## src/rtl/load_store_unit.sv

```systemverilog
// Load/store unit: turns datapath load/store requests into word-aligned bus transactions.
// Optional misaligned-access trap is enabled by defining LSU_MISALIGN_CHECK_EN.
module load_store_unit #(
  parameter int DataWidth     = 32,
  parameter int AddrWidth     = 32,
  parameter int TimeoutCycles = 255
) (
  input  logic                 clk_i,
  input  logic                 rst_i,
  input  logic                 req_i,
  input  logic                 we_i,
  input  logic [2:0]           funct3_i,
  input  logic [AddrWidth-1:0] addr_i,
  input  logic [DataWidth-1:0] wr_data_i,
  output logic                 stall_o,
  output logic                 done_o,
  output logic [DataWidth-1:0] rd_data_o,
  output logic                 err_o,
  output logic                 bus_req_o,
  output logic                 bus_we_o,
  output logic [AddrWidth-1:0] bus_addr_o,
  output logic [3:0]           bus_be_o,
  output logic [DataWidth-1:0] bus_wdata_o,
  input  logic                 bus_gnt_i,
  input  logic                 bus_rvalid_i,
  input  logic [DataWidth-1:0] bus_rdata_i
);

  localparam int CntW = $clog2(TimeoutCycles + 1);
  localparam logic [CntW-1:0] CntLast = CntW'(TimeoutCycles - 1);

  typedef enum logic [1:0] {IDLE, REQ, WAIT, DONE} state_t;

  state_t                 state, state_next;
  logic                   we_q;
  logic [2:0]             funct3_q;
  logic [1:0]             off_q;
  logic [AddrWidth-3:0]   word_q;
  logic [3:0]             be_q;
  logic [DataWidth-1:0]   wdata_q;
  logic [DataWidth-1:0]   rd_data_q;
  logic                   err_q;
  logic [CntW-1:0]        cnt_q;
  logic                   misalign;
  logic                   reject;
  logic [DataWidth-1:0]   load_result;

  function automatic logic funct3_invalid(input logic we, input logic [2:0] f3);
    if (we) return f3 > 3'b010;
    return (f3 == 3'b011) || (f3[2:1] == 2'b11);
  endfunction

  function automatic logic [3:0] byte_enables(input logic [2:0] f3, input logic [1:0] off);
    case (f3[1:0])
      2'b00:   return 4'b0001 << off;
      2'b01:   return off[1] ? 4'b1100 : 4'b0011;
      default: return 4'b1111;
    endcase
  endfunction

  function automatic logic [31:0] lane_replicate(input logic [2:0] f3, input logic [31:0] d);
    case (f3[1:0])
      2'b00:   return {4{d[7:0]}};
      2'b01:   return {2{d[15:0]}};
      default: return d;
    endcase
  endfunction

  function automatic logic [31:0] extend_load(input logic [2:0] f3, input logic [1:0] off,
                                              input logic [31:0] d);
    logic [7:0]  b;
    logic [15:0] h;
    case (off)
      2'b00:   b = d[7:0];
      2'b01:   b = d[15:8];
      2'b10:   b = d[23:16];
      default: b = d[31:24];
    endcase
    h = off[1] ? d[31:16] : d[15:0];
    case (f3)
      3'b000:  return {{24{b[7]}}, b};
      3'b100:  return {24'b0, b};
      3'b001:  return {{16{h[15]}}, h};
      3'b101:  return {16'b0, h};
      default: return d;
    endcase
  endfunction

`ifdef LSU_MISALIGN_CHECK_EN
  assign misalign = ((funct3_i[1:0] == 2'b01) && addr_i[0]) ||
                    ((funct3_i[1:0] == 2'b10) && (addr_i[1:0] != 2'b00));
`else
  assign misalign = 1'b0;
`endif

  assign reject      = funct3_invalid(we_i, funct3_i) || misalign;
  assign load_result = we_q ? '0 : extend_load(funct3_q, off_q, bus_rdata_i);

  always_ff @(posedge clk_i) begin
    if (!rst_i) state <= IDLE;
    else        state <= state_next;
  end

  always_comb begin
    state_next = state;
    case (state)
      IDLE:    if (req_i) state_next = reject ? DONE : REQ;
      REQ:     if (bus_gnt_i) state_next = bus_rvalid_i ? DONE : WAIT;
      WAIT:    if (bus_rvalid_i || (cnt_q == CntLast)) state_next = DONE;
      DONE:    state_next = IDLE;
      default: state_next = IDLE;
    endcase
  end

  // Request latch, response capture and WAIT timeout counter
  always_ff @(posedge clk_i) begin
    if (!rst_i) begin
      we_q      <= 1'b0;
      funct3_q  <= '0;
      off_q     <= '0;
      word_q    <= '0;
      be_q      <= '0;
      wdata_q   <= '0;
      rd_data_q <= '0;
      err_q     <= 1'b0;
      cnt_q     <= '0;
    end else begin
      case (state)
        IDLE: if (req_i) begin
          we_q      <= we_i;
          funct3_q  <= funct3_i;
          off_q     <= addr_i[1:0];
          word_q    <= addr_i[AddrWidth-1:2];
          be_q      <= byte_enables(funct3_i, addr_i[1:0]);
          wdata_q   <= lane_replicate(funct3_i, wr_data_i);
          rd_data_q <= '0;
          err_q     <= reject;
          cnt_q     <= '0;
        end
        REQ: if (bus_gnt_i && bus_rvalid_i) rd_data_q <= load_result;
        WAIT: begin
          if (bus_rvalid_i) begin
            rd_data_q <= load_result;
          end else begin
            cnt_q <= cnt_q + 1'b1;
            // Timed-out accesses keep the zero loaded into rd_data_q at accept
            if (cnt_q == CntLast) err_q <= 1'b1;
          end
        end
        default: ;
      endcase
    end
  end

  assign stall_o     = ((state == IDLE) && req_i) || (state == REQ) || (state == WAIT);
  assign done_o      = (state == DONE);
  assign bus_req_o   = (state == REQ);
  assign rd_data_o   = rd_data_q;
  assign err_o       = err_q;
  assign bus_we_o    = we_q;
  assign bus_addr_o  = {word_q, 2'b00};
  assign bus_be_o    = be_q;
  assign bus_wdata_o = wdata_q;

endmodule

```

## config.mk

```make
export PLATFORM = asap7
export DESIGN_NAME = load_store_unit
export DESIGN_NICKNAME = d
export VERILOG_FILES = /design/src/rtl/load_store_unit.sv
export SDC_FILE = /design/constraint.sdc
export NUM_CORES = 1
export LEC_CHECK = 0
export BUFFER_PORTS_ARGS = -buffer_cell BUFx2_ASAP7_75t_R
export CORE_MARGIN = 1.2
export CORE_UTILIZATION = 45
export CORNER = BC
export DETAILED_ROUTE_END_ITERATION = 6
export GPL_ROUTABILITY_DRIVEN = 0
export PLACE_DENSITY_LB_ADDON = 0.12
export SLEW_MARGIN = 20
export SYNTH_ARGS = -nofsm -noshare
export SYNTH_HDL_FRONTEND = slang
export SYNTH_SLANG_ARGS = --single-unit
```

## constraint.sdc

```tcl
# times in ps, capacitances in fF
create_clock -name clk_i -period 190 [get_ports clk_i]
set_input_delay 19 -clock clk_i [delete_from_list [all_inputs] [get_ports clk_i]]
set_output_delay 19 -clock clk_i [all_outputs]
set_load 5 [all_outputs]
```

## asap7_excerpts/config.mk

```make
# Excerpt of asap7/config.mk
# The design's config.mk overrides what is set with ?=.
export DONT_USE_CELLS          = *x1p*_ASAP7* *xp*_ASAP7*
export DONT_USE_CELLS          += SDF* ICG*
export PLACE_DENSITY ?= 0.60
export MIN_ROUTING_LAYER       ?= M2
export MIN_CLK_ROUTING_LAYER   ?= M4
export MAX_ROUTING_LAYER       ?= M7
```

## asap7_excerpts/tech.lef

```lef
# Excerpt of asap7/lef/asap7_tech_1x_201209.lef
LAYER M2
  TYPE ROUTING ;
  DIRECTION HORIZONTAL ;
  WIDTH 0.018 ;
  PITCH 0.045 0.036 ;
END M2
LAYER M3
  TYPE ROUTING ;
  DIRECTION VERTICAL ;
  PITCH 0.036 ;
  WIDTH 0.018 ;
END M3
LAYER M4
  TYPE ROUTING ;
  DIRECTION HORIZONTAL ;
  PITCH 0.048 ;
  WIDTH 0.024 ;
END M4
LAYER M5
  TYPE ROUTING ;
  DIRECTION VERTICAL ;
  PITCH 0.048 ;
  WIDTH 0.024 ;
END M5
LAYER M6
  TYPE ROUTING ;
  DIRECTION HORIZONTAL ;
  PITCH 0.064 ;
  WIDTH 0.032 ;
END M6
LAYER M7
  TYPE ROUTING ;
  DIRECTION VERTICAL ;
  PITCH 0.064 ;
  WIDTH 0.032 ;
  TYPE ROUTING ;
  DIRECTION VERTICAL ;
END M7
# Excerpt of asap7/lef/asap7sc7p5t_28_R_1x_220121a.lef
SITE asap7sc7p5t
  CLASS CORE ;
  SIZE 0.054 BY 0.270 ;
END asap7sc7p5t
```

## asap7_excerpts/setRC.tcl

```tcl
# Excerpt of asap7/setRC.tcl
# Resistance in kohm and capacitance in fF, per um of wire. Final timing uses extracted values instead.
set_layer_rc -layer M2 -resistance 4.62311E-02 -capacitance 1.84542E-01
set_layer_rc -layer M3 -resistance 3.63251E-02 -capacitance 1.53955E-01
set_layer_rc -layer M4 -resistance 2.03083E-02 -capacitance 1.89434E-01
set_layer_rc -layer M5 -resistance 1.93005E-02 -capacitance 1.71593E-01
set_layer_rc -layer M6 -resistance 1.18619E-02 -capacitance 1.76146E-01
set_layer_rc -layer M7 -resistance 1.25311E-02 -capacitance 1.47030E-01
set_wire_rc -signal -resistance 3.23151E-02 -capacitance 1.73323E-01
set_wire_rc -clock -resistance 5.13971E-02 -capacitance 1.44549E-01
```

## asap7_excerpts/cells.lib

```liberty
/* Parts of the Liberty data used for synthesis and timing (excerpt, values as in the source). It
   holds, for a selection of cell families, the type with the most instances after synthesis of the
   first run. It also covers part of the worst setup path after synthesis of the first run. Some of
   that path's arcs have their delay table, in full. The other tables are samples, cut to their
   first index points. Units and nominal conditions, the same in each file, are given once. Other
   cells, attributes and tables are omitted. */
/* asap7/lib/NLDM/asap7sc7p5t_INVBUF_RVT_FF_nldm_220122.lib.gz */
library (asap7sc7p5t_INVBUF_RVT_FF_nldm_211120) {
  delay_model : table_lookup;
  capacitive_load_unit (1,ff);
  leakage_power_unit : "1pW";
  time_unit : "1ps";
  voltage_unit : "1V";
  input_threshold_pct_fall : 50;
  input_threshold_pct_rise : 50;
  nom_temperature : 0;
  nom_voltage : 0.77;
  output_threshold_pct_fall : 50;
  output_threshold_pct_rise : 50;
  slew_lower_threshold_pct_fall : 10;
  slew_lower_threshold_pct_rise : 10;
  slew_upper_threshold_pct_fall : 90;
  slew_upper_threshold_pct_rise : 90;
  operating_conditions (PVT_0P77V_0C) {
    process : 1;
    temperature : 0;
    voltage : 0.77;
  }
  cell (INVx1_ASAP7_75t_R) {
    area : 0.04374;
    leakage_power () {
      value : 32.6162;
    }
    pin (Y) {
      direction : output;
      function : "!A";
      max_capacitance : 46.08;
    }
    pin (A) {
      direction : input;
      capacitance : 0.683716;
    }
  }
}
/* asap7/lib/NLDM/asap7sc7p5t_OA_RVT_FF_nldm_211120.lib.gz */
library (asap7sc7p5t_OA_RVT_FF_nldm_211120) {
  power_lut_template (power_template_7x7_x1) {
    variable_1 : input_transition_time;
    variable_2 : total_output_net_capacitance;
  }
  cell (OA211x2_ASAP7_75t_R) {
    area : 0.11664;
    leakage_power () {
      value : 109.87;
    }
    pin (Y) {
      direction : output;
      function : "(A1 * B * C) + (A2 * B * C)";
      max_capacitance : 92.16;
      internal_power () {
        related_pin : "C";
        when : "(!A1 * A2 * B)";
        rise_power (power_template_7x7_x1) {
          index_1 ("5, 10, 20");
          index_2 ("1.44, 2.88");
          values ( \
            "0.241871, 0.248194", \
            "0.239628, 0.245737", \
            "0.236844, 0.242005" \
          );
        }
      }
    }
    pin (A1) {
      direction : input;
      capacitance : 0.541166;
    }
    pin (A2) {
      direction : input;
      capacitance : 0.570419;
    }
    pin (B) {
      direction : input;
      capacitance : 0.437017;
    }
    pin (C) {
      direction : input;
      capacitance : 0.447261;
    }
  }
}
/* asap7/lib/NLDM/asap7sc7p5t_SIMPLE_RVT_FF_nldm_211120.lib.gz */
library (asap7sc7p5t_SIMPLE_RVT_FF_nldm_250407) {
  lu_table_template (delay_template_7x7) {
    variable_1 : input_net_transition;
    variable_2 : total_output_net_capacitance;
  }
  cell (OR2x2_ASAP7_75t_R) {
    area : 0.08748;
    cell_leakage_power : 106.799;
    leakage_power () {
      value : 106.799;
    }
    pin (Y) {
      direction : output;
      function : "(A) + (B)";
      max_capacitance : 92.16;
    }
    pin (A) {
      direction : input;
      capacitance : 0.574119;
    }
    pin (B) {
      direction : input;
      capacitance : 0.572042;
    }
  }
  cell (OR5x1_ASAP7_75t_R) {
    area : 0.11664;
    pin (Y) {
      direction : output;
      function : "(A) + (B) + (C) + (D) + (E)";
      max_capacitance : 46.08;
      timing () {
        related_pin : "E";
        timing_sense : positive_unate;
        timing_type : combinational;
        cell_fall (delay_template_7x7) {
          index_1 ("5, 10, 20, 40, 80, 160, 320");
          index_2 ("0.72, 1.44, 2.88, 5.76, 11.52, 23.04, 46.08");
          values ( \
            "31.5083, 34.6834, 39.835, 48.3359, 63.0679, 90.3514, 143.77", \
            "32.3439, 35.5111, 40.6736, 49.1681, 63.9006, 91.1815, 144.6", \
            "33.7983, 36.968, 42.1233, 50.6051, 65.3382, 92.6386, 146.06", \
            "36.176, 39.3605, 44.5211, 53.0345, 67.7755, 95.0875, 148.482", \
            "39.1863, 42.4702, 47.7857, 56.4203, 71.3412, 98.781, 152.188", \
            "43.464, 46.8916, 52.3713, 61.2829, 76.4368, 104.05, 157.606", \
            "50.9656, 54.6716, 60.5459, 69.905, 85.5438, 113.487, 167.243" \
          );
        }
      }
    }
    pin (A) {
      direction : input;
      capacitance : 0.56734;
    }
    pin (B) {
      direction : input;
      capacitance : 0.522478;
    }
    pin (C) {
      direction : input;
      capacitance : 0.520474;
    }
    pin (D) {
      direction : input;
      capacitance : 0.52088;
    }
    pin (E) {
      direction : input;
      capacitance : 0.561649;
    }
  }
}
/* asap7/lib/NLDM/asap7sc7p5t_SEQ_RVT_FF_nldm_220123.lib */
library (asap7sc7p5t_SEQ_RVT_FF_nldm_220123) {
  lu_table_template (delay_template_7x7) {
    variable_1 : input_net_transition;
    variable_2 : total_output_net_capacitance;
  }
  power_lut_template (passive_power_template_7x1) {
    variable_1 : input_transition_time;
  }
  cell (DFFHQNx1_ASAP7_75t_R) {
    area : 0.2916;
    leakage_power () {
      value : 150.698;
    }
    pin (QN) {
      direction : output;
      function : "IQN";
      max_capacitance : 46.08;
      timing () {
        related_pin : "CLK";
        timing_sense : non_unate;
        timing_type : rising_edge;
        cell_rise (delay_template_7x7) {
          index_1 ("5, 10, 20, 40, 80, 160, 320");
          index_2 ("0.72, 1.44, 2.88, 5.76, 11.52, 23.04, 46.08");
          values ( \
            "33.7549, 37.0862, 42.5329, 51.6495, 67.6078, 98.0141, 158.312", \
            "35.3278, 38.6193, 44.0722, 53.2093, 69.1807, 99.5755, 159.863", \
            "37.8917, 41.225, 46.6707, 55.7888, 71.7458, 102.15, 162.447", \
            "41.5975, 44.9369, 50.3807, 59.4977, 75.4545, 105.863, 166.15", \
            "46.4214, 49.7606, 55.2055, 64.3239, 80.2705, 110.691, 170.977", \
            "52.6827, 56.0193, 61.4665, 70.5944, 86.5556, 116.977, 177.287", \
            "60.1412, 63.481, 68.9239, 78.0464, 94.0076, 124.42, 184.711" \
          );
        }
      }
    }
    pin (CLK) {
      direction : input;
      capacitance : 0.52201;
      internal_power () {
        when : "(!D * !QN)";
        fall_power (passive_power_template_7x1) {
          index_1 ("5, 10");
          values ( \
            "0.729938, 0.724046" \
          );
        }
      }
    }
    pin (D) {
      direction : input;
      capacitance : 0.62135;
    }
    ff (IQN,IQNN) {
      clocked_on : "CLK";
      next_state : "!D";
    }
  }
}
```

# Word-level counts from Yosys, hierarchy flattened
# Cells that the tools add are included.
dict set report word_totals {
  output_inout_bits 105
  elab_cells 76
  reg_bits 115
}
dict set report op_classes {
  muxes 27
  n_addsub 1
  shift 1
  order_cmp 1
  n_reduce_logical 17
  eq_ne 19
}
# cell n
set op_table {}
lappend op_table {{32-bit 2-to-1 mux} 4}
lappend op_table {{32-bit one-hot mux with 4 select lines} 1}
lappend op_table {{32-bit one-hot mux with 3 select lines} 1}
lappend op_table {{32-bit one-hot mux with 2 select lines} 1}
lappend op_table {{8-bit one-hot mux with 3 select lines} 1}
lappend op_table {{16-bit 2-to-1 mux} 1}
lappend op_table {{8-bit 2-to-1 mux} 2}
lappend op_table {{8-bit one-hot mux with 2 select lines} 1}
lappend op_table {{2-bit != test, second input constant} 5}
lappend op_table {{8-bit by 1-bit adder with 8-bit output, second input constant} 1}
lappend op_table {{2-bit == test, second input constant} 4}
lappend op_table {{8-bit == test, second input constant} 1}
lappend op_table {{2-bit 2-to-1 mux} 4}
lappend op_table {{2-bit one-hot mux with 4 select lines} 1}
lappend op_table {{4-bit one-hot mux with 2 select lines} 1}
lappend op_table {{4-bit AND reduction} 2}
lappend op_table {{1-bit 2-to-1 mux} 7}
lappend op_table {{2-bit by 1-bit == test with 1-bit output, second input constant} 3}
lappend op_table {{3-bit == test, second input constant} 2}
lappend op_table {{2-bit logical NOT} 3}
lappend op_table {{3-bit AND reduction} 2}
lappend op_table {{1-bit logical OR} 4}
lappend op_table {{4-bit 2-to-1 mux} 1}
lappend op_table {{2-bit by 1-bit != test with 1-bit output, second input constant} 2}
lappend op_table {{10 further kinds} 11}

# Depth between registers and ports, before layout
# Gate-level depths: netlist of the first run.
dict set report depth {
  depth_word 6
  ltp_mapped 7
  ltp_nobuf 5
}

# Least setup slack after synthesis of the first run
# No wires, ideal clock.
dict set report synth_timing {
  kind {flip-flop to flip-flop}
  start {reg state[1]}
  end {reg cnt_q[4]}
  path_buffers 1
  setup_slack_ps -2.1
  stages_incl_launch_ff 7
  arrival_time_ps 176.7
  setup_ps 15.3
  synth_period_minus_slack_ps 192.1
  required_ps 174.7
  path_cell_list {DFFHQNx1 -> BUFx6f -> NAND2x1 -> AO21x1 -> OR5x1 -> XOR2x2 -> AND3x1}
}
dict set report synth_via {
  elab_chain_cells 3
  word_cells_on_any_way 7
  cone_classes {eq/ne: 3; mux: 1; reduce/logical: 3}
}
# item line_no
set synth_rtl {}
lappend synth_rtl {{from (decl)} 34} ;# state_t state, state_next;
lappend synth_rtl {{from (signal assigned)} 101} ;# else state <= state_next;
lappend synth_rtl {{2-bit == test or 2-bit logical NOT (tied branches)} 128} ;# case (state)
lappend synth_rtl {{2-bit != test (no line) or 2-bit nonzero test (tied branches)} -}
lappend synth_rtl {{3-bit AND reduction (no line)} -}
lappend synth_rtl {{to (signal assigned)} 145} ;# cnt_q <= cnt_q + 1'b1;
lappend synth_rtl {{to (decl)} 43} ;# logic [CntW-1:0] cnt_q;
# Several ways; a longest one is shown, not always the timed one.
# A chain may end at the register's enable or synchronous reset.

# Worst setup path in the final report of the first run
dict set report layout_timing {
  start {reg state[1]}
  end {out stall_o}
}
dict set report layout_via {
  elab_chain_cells 4
  word_cells_on_any_way 6
  cone_classes {eq/ne: 2; reduce/logical: 4}
}
# item line_no
set layout_rtl {}
lappend layout_rtl {{2-bit logical NOT} 155} ;# assign stall_o = ((state == IDLE) && req_i) || (state == REQ) || (state == WAIT);
lappend layout_rtl {{1-bit logical AND} 155}
lappend layout_rtl {{1-bit logical OR} 155}
lappend layout_rtl {{1-bit logical OR *} 155}
lappend layout_rtl {{to (decl)} 15} ;# output logic stall_o,
# Every way passes the cells marked *; elsewhere a longest branch is shown, timed or not.

# The excerpt's cells in the synthesized netlist of the first run
# cell_type n area_um2
set synth_cell_usage {}
lappend synth_cell_usage {INVx1 118 5.161}
lappend synth_cell_usage {DFFHQNx1 115 33.534}
lappend synth_cell_usage {OA211x2 80 9.331}
lappend synth_cell_usage {OR2x2 58 5.074}
lappend synth_cell_usage {OR5x1 3 0.350}
lappend synth_cell_usage {{types not in the excerpt (27)} 264 26.375}
lappend synth_cell_usage {total 638 79.826}

# Slew, load and delay along the worst setup path after synthesis of the first run
# No wires, ideal clock.
dict set report synth_path_start {
  kind {flip-flop to flip-flop}
  launch_clk_at_ps 0.0
}
# cell_type arc edges in_slew_ps fanout output_load_fF arc_delay_ps
set synth_arcs {}
lappend synth_arcs {DFFHQNx1 CLK->QN rise->rise 0.0 3 2.58 39.9}
lappend synth_arcs {BUFx6f A->Y rise->rise 24.1 10 6.85 18.3}
lappend synth_arcs {NAND2x1 A->Y rise->fall 10.7 1 0.61 6.3}
lappend synth_arcs {AO21x1 A1->Y fall->fall 6.3 7 4.87 25.4}
lappend synth_arcs {OR5x1 E->Y fall->fall 26.6 3 2.75 42.5}
lappend synth_arcs {XOR2x2 B->Y fall->rise 22.2 1 0.65 27.4}
lappend synth_arcs {AND3x1 C->Y rise->rise 6.8 1 0.62 17.0}
dict set report synth_path_end {
  arrival_time_ps 176.7
  required_ps 174.7
  setup_slack_ps -2.1
}

==> results.sh, run 1 <==
export IMPL_viasPerCell=6.520
export IMPL_grt_ovfl_total=0
export IMPL_ant_nets=0
export IMPL_ys_ff_latch=115
export IMPL_synth_top_cell_area_share=0.4201
export IMPL_synthTopCellsByArea="DFFHQNx1 42%, OA211x2 12%, INVx1 6.5%, OR2x2 6.4%, AO21x1 5.2%"
export IMPL_drt_pass1_iterations=4
export IMPL_async_flop_share=0
export IMPL_wl_per_cell_um=1.918
export IMPL_worstMarginPinSlew_ps=147.4
export IMPL_crit_required_ps=171
export IMPL_drt_iter0_markers=201
export IMPL_status="complete, but fails checks"
export IMPL_synth_area_um2=79.83
export IMPL_holdPathStages=4
export IMPL_cts_buffer_depth=2
export IMPL_clkTransAtPathRegs_ps=12
export IMPL_hold_viol=0
export IMPL_cts_root_buf="BUFx4"
export IMPL_ff2ff_path_depth=6
export IMPL_place_inst=932
export IMPL_drive_gt1_frac=0.6278
export IMPL_yosysSeqAreaShare=0.4201
export IMPL_yosysTopAreaCell="DFFHQNx1"
export IMPL_initial_utilization=0.4656
export IMPL_final_cell_mix="389 x BUFx2, 118 x INVx1, 112 x DFFHQNx1, 80 x OA211x2, 58 x OR2x2"
export IMPL_numPortBuffers=207
export IMPL_max_slew_margin_rel=0.5395
export IMPL_cts_max_level=4
export IMPL_r2r_start="state[1]$_SDFFE_PN0P_"
export IMPL_fin_ws_ps=-0.8040
export IMPL_die_h_um=15.72
export IMPL_die_w_um=15.72
export IMPL_drc_errors=0
export IMPL_setup_violations=1
export IMPL_crit_start="state[1]$_SDFFE_PN0P_"
export IMPL_hold_path_class="in -> reg"
export IMPL_peakVddDrop_mv=8.490
export IMPL_p_per_area_nw_per_um2=30310
export IMPL_syn2layout_area_growth_pct=47.49
export IMPL_grt_pass1_wl_mm=3.480
export IMPL_grt_use_total=0.1083
export IMPL_nets=1148
export IMPL_r2r_setup_slack_ps=0.4
export IMPL_start_kind="flop"
export IMPL_rsz0062_at_grt="yes"
export IMPL_min_period_ps=190.8
export IMPL_cts_tree="done"
export IMPL_synth_cell_types=32
export IMPL_vias=7511
export IMPL_hold_start="addr_i[15]"
export IMPL_ys_flop_type="DFFHQNx1"
export IMPL_drv_slew=0
export IMPL_final_core_util=0.6867
export IMPL_ys_warn_count=1
export IMPL_hold_end="word_q[13]$_SDFFE_PN0P_"
export IMPL_crit_type="reg -> out"
export IMPL_dp_hpwl_mm=1.553
export IMPL_r2r_end="cnt_q[4]$_SDFFE_PN0P_"
export IMPL_wl_m4_um=251
export IMPL_cap_violations=0
export IMPL_timing_final_crit_share=1.004
export IMPL_cp_end_kind="output port"
export IMPL_grt_pass1_vias=7396
export IMPL_timing_fmax_mhz=5241
export IMPL_syn_area_per_cell_um2=0.1251
export IMPL_core_area_um2=171.5
export IMPL_cp_data_arrival_time_ps=172
export IMPL_p_leak_nw=76.75
export IMPL_io_pins=210
export IMPL_skew_ps=4.698
export IMPL_clkSinkCount=115
export IMPL_wirelength_mm=2.210
export IMPL_die_area_um2=247.1
export IMPL_clock_latency_ps=62
export IMPL_cts_buffers=17
export IMPL_dr_wl_m3_mm=1.073
export IMPL_n_antenna_cell=0
export IMPL_num_rows=48
export IMPL_dpl_worst_slack_ps=-7.827
export IMPL_postSynthCellCount=638
export IMPL_violations="setup timing"
export IMPL_final_cells=1152
export IMPL_layout_commonest_cell="BUFx2"
export IMPL_critPathMaxFanout=3
export IMPL_grt_max_degree=93
export IMPL_drt_m2_wl_um=757
export IMPL_hold_slack_ps=1.034
cell usage after synthesis, types with 2 or more instances:
cell / count
AND2x2: 22
AND3x1: 6
AND4x1: 6
AO21x1: 47
AO221x1: 26
AO32x1: 10
AO32x2: 6
AOI21x1: 9
BUFx2: 34
BUFx3: 6
BUFx4f: 2
BUFx6f: 4
DFFHQNx1: 115
INVx1: 118
NAND2x1: 31
NAND3x1: 2
NOR2x1: 2
OA211x2: 80
OA21x2: 21
OAI21x1: 4
OR2x2: 58
OR3x1: 15
OR4x1: 2
OR5x1: 3
XOR2x2: 2
power breakdown:
group	switching (mW)	internal, mW
Sequential	0.0425	1.10
Combinational	0.600	0.596
Clock	0.428	0.802
Total	1.07	2.50
state kept, by name (all words and copies together), names as in the netlist, 2 cells and up:
| signal | flops |
|---|---|
| word_q | 30 |
| off_q | 2 |
| funct3_q | 3 |
| bus_be_o | 4 |
| rd_data_o | 32 |
| cnt_q | 8 |
| bus_wdata_o | 32 |
| state | 2 |
worst max path at each step:
stage / endpoint
after floorplan: bus_wdata_o[16]$_SDFFE_PN0P_
after global placement: rd_data_o[11]$_SDFFE_PN0P_
after detailed placement: rd_data_o[12]$_SDFFE_PN0P_
after CTS: bus_req_o
after global routing: stall_o
final: stall_o
final cells by class:
class,count,area (um^2)
clock inverters,8,0.6561
inverters,120,5.351
well taps,96,2.799
repair buffers,430,32.56
clock buffers,24,5.263
flip-flops and latches,115,33.58
fillers,851,53.73
multi-input cells,357,37.44
tie cells,2,0.08748
kinds of logic (layout without fill, tap and decap cells):
| group | count (synthesis) | after routing | share of synthesized area |
|---|---|---|---|
| XOR/XNOR | 2 | 2 | 0.004018 |
| other | 1 | 2 | 0.0005479 |
| AO/OA/AOI/OAI | 205 | 205 | 0.2919 |
| buffers and inverters | 166 | 582 | 0.1149 |
| AND/OR/NAND/NOR | 149 | 150 | 0.1686 |
| flip-flops | 115 | 115 | 0.4201 |
stage by stage:
stage | power, mW | instance area [um^2] | TNS, ps
5_1_grt | 3.662 | 117.7 | -16.25
3_3_place_gp | 2.247 | 97.50 | -52.26
4_1_cts | 3.560 | 116.5 | -4.105
3_5_place_dp | 2.256 | 97.50 | -123.1
6_report | 3.569 | 117.7 | -0.8040
2_1_floorplan | 1.993 | 79.87 | 0
routing by layer:
metal  track usage  vias up  share of wire
M3          0.2244      545           0.49
M4         0.04968      131           0.11
M6               0        0              0
M1               -     2987              -
M5         0.04174        0          0.058
M7               0        -              0
M2          0.2121     3848           0.34
critical path: stages (launching register included):
cell,delay [ps]
DFFHQNx2,46
BUFx3,18
OR2x2,18
OA21x2,15
BUFx6f,14
what timing repair did:
item / CTS / global route
hold buffers: 176 / 9
endpoints found under the setup margin: 9 / 50
pin swaps: 0 / 3
gates resized for setup: 6 / 12
setup buffers: 2 / 0
cloned: 0 / 1
hold endpoints to repair: 99 / 9
Power figures use the tool's default switching activity.
==> run 2: changes to the inputs <==
SETUP_SLACK_MARGIN = 2.0   (was default)
==> run 2 against run 1 <==
  * The flow still finishes with violations (setup timing)
  * Core utilization rose by 0.53 points
  * Sequential share of layout area decreased by 0.24 points
  * Worst hold slack better by 1.1 ps
  * Via count up 1.6%
  * Critical endpoint unchanged
  * Largest cell class unchanged
  * Highest routed layer unchanged
==> results.sh, run 2 (same netlist as run 1, synthesis figures left out) <==
export IMPL_combPwrFrac=0.347
export IMPL_grt_use_total=0.1091
export IMPL_viasPerCell=6.583
export IMPL_initial_utilization=0.4656
export IMPL_syn2layout_area_growth_pct=48.62
export IMPL_cap_violations=0
export IMPL_timing_fmax_mhz=5207
export IMPL_die_w_um=15.72
export IMPL_p_leak_nw=77.70
export IMPL_drive_gt1_frac=0.6294
export IMPL_hold_path_class="in -> reg"
export IMPL_hold_start="bus_rdata_i[13]"
export IMPL_cts_root_buf="BUFx4"
export IMPL_drt_pass1_iterations=4
export IMPL_clkTransAtPathRegs_ps=11
export IMPL_ant_nets=0
export IMPL_regArea_um2=33.55
export IMPL_seq_power_share=0.319
export IMPL_switching_share=0.2970
export IMPL_design_area_um2=118.6
export IMPL_crit_type="reg -> out"
export IMPL_layout_commonest_cell="BUFx2"
export IMPL_cts_max_level=4
export IMPL_crit_start="state[0]$_SDFFE_PN0P_"
export IMPL_p_per_area_nw_per_um2=30110
export IMPL_grt_ovfl_total=0
export IMPL_n_antenna_cell=0
export IMPL_cts_buffer_depth=2
export IMPL_clkSinkCount=115
export IMPL_die_h_um=15.72
export IMPL_r2r_setup_slack_ps=3
export IMPL_placed_area_um2=97.26
export IMPL_hold_end="rd_data_o[13]$_SDFFE_PN0P_"
export IMPL_holdPathStages=4
export IMPL_clock_latency_ps=61
export IMPL_final_cell_mix="400 x BUFx2, 118 x INVx1, 114 x DFFHQNx1, 80 x OA211x2, 57 x OR2x2"
export IMPL_die_area_um2=247.1
export IMPL_wl_per_cell_um=1.975
export IMPL_vias=7630
export IMPL_p_sw_mw=1.061
export IMPL_core_area_um2=171.5
export IMPL_rsz0062_at_grt="yes"
export IMPL_fin_ws_ps=-2.038
export IMPL_ff2ff_path_depth=6
export IMPL_nets=1156
export IMPL_grt_max_degree=93
export IMPL_crit_required_ps=171
export IMPL_num_rows=48
export IMPL_drv_slew=0
export IMPL_hold_viol=0
export IMPL_io_pins=210
export IMPL_grt_pass1_vias=7364
export IMPL_min_period_ps=192.0
export IMPL_wirelength_mm=2.289
export IMPL_drc_errors=0
export IMPL_critPathMaxFanout=2
export IMPL_max_slew_margin_rel=0.5264
export IMPL_numPortBuffers=207
export IMPL_r2r_end="word_q[15]$_SDFFE_PN0P_"
export IMPL_cts_buffers=17
export IMPL_violations="setup timing"
export IMPL_multi_input_area_um2=37.69
export IMPL_grt_pass1_wl_mm=3.483
export IMPL_clkPwrFrac=0.335
export IMPL_cts_tree="done"
export IMPL_cp_end_kind="output port"
export IMPL_skew_ps=2.978
export IMPL_peakVddDrop_mv=8.445
export IMPL_cell_internal_pwr_mw=2.511
export IMPL_n_fill_cell=855
export IMPL_status="complete, but fails checks"
export IMPL_r2r_start="state[0]$_SDFFE_PN0P_"
export IMPL_timing_final_crit_share=1.011
export IMPL_cp_data_arrival_time_ps=173
export IMPL_start_kind="flop"
export IMPL_setup_violations=1
export IMPL_drt_iter0_markers=178
export IMPL_dp_hpwl_mm=1.537
export IMPL_final_core_util=0.6919
export IMPL_worstMarginPinSlew_ps=151.6
-- run 2: changes by cell type in the layout (fill, tap and decap cells not counted), sizes merged --
cell	before	now
AND3	7	8
INV	128	125
BUF	454	463
-- run 2: repair_timing --
action                                  4_1_cts  5_1_grt
hold endpoints to repair                     99       20
setup buffers                                 3        3
hold buffers                                174       20
gates resized for setup                       7       15
cloned                                        0        2
endpoints found under the setup margin       12       32
pin swaps                                     3        6
-- run 2: worst max-delay path, stage by stage, from the launching register on --
cell and delay (ps):
DFFHQNx1 40, BUFx3 19, NAND2x2 7, BUFx3 13
OA21x2 17, BUFx6f 14
-- run 2: layout make-up --
cell class	count	share of cell area
clock inverters	5	0.003072
multi-input cells	358	0.3177
flip-flops and latches	115	0.2828
inverters	120	0.04510
clock buffers	26	0.04486
repair buffers	437	0.2822
well taps	96	0.02360
tie cells	2	0.0007374
-- run 2: routing by layer --
layer	up-vias	GRT usage	wire, um
M1	3004	-	-
M2	3933	0.2186	770
M3	559	0.2207	1112
M4	134	0.05144	282
M5	0	0.04207	123
M6	0	0	0
M7	-	0	0
-- run 2: power by group through the flow --
stage          sequential, mW  clock (mW)  combinational [mW]
2_1_floorplan            1.16           0               0.834
3_3_place_gp             1.17           0                1.08
3_5_place_dp             1.17           0                1.09
4_1_cts                  1.14        1.20                1.19
5_1_grt                  1.14        1.23                1.29
6_report                 1.14        1.20                1.24
-- run 2: worst max-delay path by stage --
stage | end | slack (ps) | depth (start not counted)
after floorplan | rd_data_o[14]$_SDFFE_PN0P_ | 2 | 7
after global placement | cnt_q[4]$_SDFFE_PN0P_ | -7 | 6
after detailed placement | cnt_q[4]$_SDFFE_PN0P_ | -8 | 6
after CTS | stall_o | -2 | 5
after global routing | stall_o | -10 | 5
final | stall_o | -2 | 5
-- run 2: metrics by stage --
step	setup TNS [ps]	std cells	hold slack, ps	total power [mW]	worst slack, ps
floorplan	0	639	24.88	1.994	2.214
global placement	-7.567	926	38.16	2.244	-6.615
detailed placement	-31.93	926	38.14	2.254	-7.869
CTS	-1.542	1134	0.04679	3.533	-1.542
global route	-11.45	1159	0.01692	3.665	-10.02
finish	-2.038	1159	2.164	3.573	-2.038
==> run 3: changes to the inputs <==
ABC_AREA = 1   (was default)
CORE_ASPECT_RATIO = 0.9   (was default)
==> run 3 against run 2 <==
  * The flow still finishes with violations (setup timing)
  * Combinational power up 36%
  * Clock skew up 0.063 ps
  * Largest cell class unchanged
  * Clock-buffer cell count up 1
  * Critical endpoint unchanged
  * Worst hold slack worse by 1.1 ps
  * Critical path depth unchanged
==> results.sh, run 3 <==
export IMPL_grt_pass1_wl_mm=3.793
export IMPL_hold_path_class="in -> reg"
export IMPL_wl_per_cell_um=1.875
export IMPL_dp_hpwl_mm=1.726
export IMPL_viasPerCell=6.155
export IMPL_nets=1318
export IMPL_drt_pass1_iterations=5
export IMPL_synth_top_cell_area_share=0.3631
export IMPL_yosysSeqAreaShare=0.3631
export IMPL_cts_buffer_depth=2
export IMPL_cts_max_level=4
export IMPL_critPathMaxFanout=3
export IMPL_start_kind="flop"
export IMPL_drive_gt1_frac=0.5481
export IMPL_min_period_ps=196.8
export IMPL_setup_violations=37
export IMPL_layout_commonest_cell="BUFx2"
export IMPL_synth_most_common_cell="INVx1"
export IMPL_grt_ovfl_total=0
export IMPL_synth_cell_types=32
export IMPL_ys_warn_count=1
export IMPL_postSynthCellCount=772
export IMPL_hold_start="bus_rdata_i[25]"
export IMPL_rsz0062_at_grt="yes"
export IMPL_syn_area_per_cell_um2=0.1196
export IMPL_io_pins=210
export IMPL_final_cell_mix="395 x BUFx2, 138 x INVx1, 114 x DFFHQNx1, 86 x OA21x2, 80 x NAND2x1"
export IMPL_cp_data_arrival_time_ps=178
export IMPL_async_flop_share=0
export IMPL_clkTransAtPathRegs_ps=11
export IMPL_grt_pass1_vias=7800
export IMPL_vias=8149
export IMPL_worstMarginPinSlew_ps=86.32
export IMPL_n_antenna_cell=0
export IMPL_ys_ff_latch=115
export IMPL_grt_use_total=0.1038
export IMPL_cts_buffers=17
export IMPL_ys_top_cells_by_count="143 x INVx1, 115 x DFFHQNx1, 112 x NAND2x1"
export IMPL_die_h_um=15.99
export IMPL_r2r_start="state[0]$_SDFFE_PN0P_"
export IMPL_wirelength_mm=2.482
export IMPL_n_fill_cell=1008
export IMPL_ant_nets=0
export IMPL_timing_final_crit_share=1.036
export IMPL_numPortBuffers=207
export IMPL_synth_area_um2=92.36
export IMPL_drc_errors=0
export IMPL_drv_slew=0
export IMPL_hold_viol=0
export IMPL_violations="setup timing"
export IMPL_drt_iter0_markers=68
export IMPL_crit_required_ps=171
export IMPL_max_slew_margin_rel=0.7303
export IMPL_p_per_area_nw_per_um2=29270
export IMPL_crit_start="state[0]$_SDFFE_PN0P_"
export IMPL_core_area_um2=198.6
export IMPL_final_core_util=0.6890
export IMPL_ys_flop_type="DFFHQNx1"
export IMPL_initial_utilization=0.4651
export IMPL_cts_tree="done"
export IMPL_clkSinkCount=115
export IMPL_fin_ws_ps=-6.813
export IMPL_die_area_um2=279.9
export IMPL_peakVddDrop_mv=10.25
export IMPL_die_w_um=17.50
export IMPL_crit_type="reg -> out"
export IMPL_num_rows=49
export IMPL_grt_max_degree=38
export IMPL_syn2layout_area_growth_pct=48.15
export IMPL_cp_end_kind="output port"
export IMPL_design_area_um2=136.8
export IMPL_clock_latency_ps=61
export IMPL_cap_violations=0
export IMPL_hold_slack_ps=1.105
export IMPL_placed_area_um2=110.4
export IMPL_p_leak_nw=88.40
export IMPL_skew_ps=3.041
export IMPL_status="complete, but fails checks"
export IMPL_yosysTopAreaCell="DFFHQNx1"
export IMPL_timing_fmax_mhz=5081
export IMPL_cts_root_buf="BUFx4"
export IMPL_synthTopCellsByArea="DFFHQNx1 36%, NAND2x1 11%, OA21x2 9.5%, AOI21x1 6.8%, INVx1 6.8%"
-- run 3: cell types whose count changed after synthesis, sizes merged, moves of 16 or more --
cell / before / now
AO221: 26 / 0
AO32: 16 / 0
AOI21: 9 / 54
INV: 120 / 149
NAND2: 31 / 118
NOR2: 2 / 40
OA21: 21 / 86
OA211: 80 / 5
OAI21: 4 / 35
OR2: 58 / 3
-- run 3: timing repair --
| item | CTS | global route |
|---|---|---|
| setup buffers | 6 | 19 |
| setup endpoints to repair | 14 | 95 |
| pin swaps | 1 | 52 |
| hold buffers | 183 | 4 |
| gates cloned | 0 | 9 |
| gates resized for setup | 16 | 81 |
| endpoints found under the hold margin | 106 | 4 |
-- run 3: logic make-up after synthesis --
logic type                Yosys count  synth area share
AOI/OAI and AO/OA                 255            0.3062
xor gates and xnor gates            1          0.001736
buffers and inverters             195            0.1206
DFF                               115            0.3631
other                               1         0.0004736
and+or+nand+nor                   205            0.2079
-- run 3: metal layers --
metal  track usage  routed length (um)  vias to the layer above
M1               -                   -                     3325
M2          0.2298                 933                     4228
M3          0.2023                1203                      474
M7               0                   0                        -
M4         0.04470                 251                      122
M6               0                   0                        0
M5         0.02999                  93                        0
-- run 3: worst paths after layout --
check                           cells after the start  slack [ps]                          to
worst min register to register                      1          36       cnt_q[5]$_SDFFE_PN0P_
worst max-delay path                                5          -7                     stall_o
worst max register to register                      9          -3  rd_data_o[26]$_SDFFE_PN0P_
worst min-delay path                                5           1  rd_data_o[25]$_SDFFE_PN0P_
-- run 3: final cells by class --
class / count / area (um^2) / share of cell area
multi-input combinational: 461 / 49.88 / 0.3645
timing repair buffer: 467 / 38.29 / 0.2798
sequential: 115 / 33.55 / 0.2452
inverter: 149 / 6.765 / 0.04944
clock buffer: 27 / 4.986 / 0.03644
tap: 98 / 2.858 / 0.02088
clock inverter: 5 / 0.4228 / 0.003090
tie: 2 / 0.08748 / 0.0006393
-- run 3: stage by stage --
step                setup slack [ps]  cells  TNS, ps  power [mW]
finish                        -6.813   1324   -47.07       4.005
global route                  -14.38   1324   -373.2       4.118
CTS                           -15.06   1294   -26.94       3.817
detailed placement            -6.949   1073   -9.772       2.562
global placement              -3.936   1073   -4.070       2.561
floorplan                     0.1092    773        0       2.262
-- run 3: report_power, final --
group	switching (mW)	total, mW	leakage (nW)	internal [mW]
registers	0.0513	1.17	18.8	1.12
clock network	0.405	1.14	4.96	0.733
logic	0.951	1.69	64.7	0.742
total	1.41	4.01	88.4	2.60
-- run 3: worst max-delay path, stage by stage, from the launching register on --
cell	delay, ps
DFFHQNx2	44
BUFx6f	17
NAND2x2	12
INVx2	10
AO21x1	16
BUFx3	17
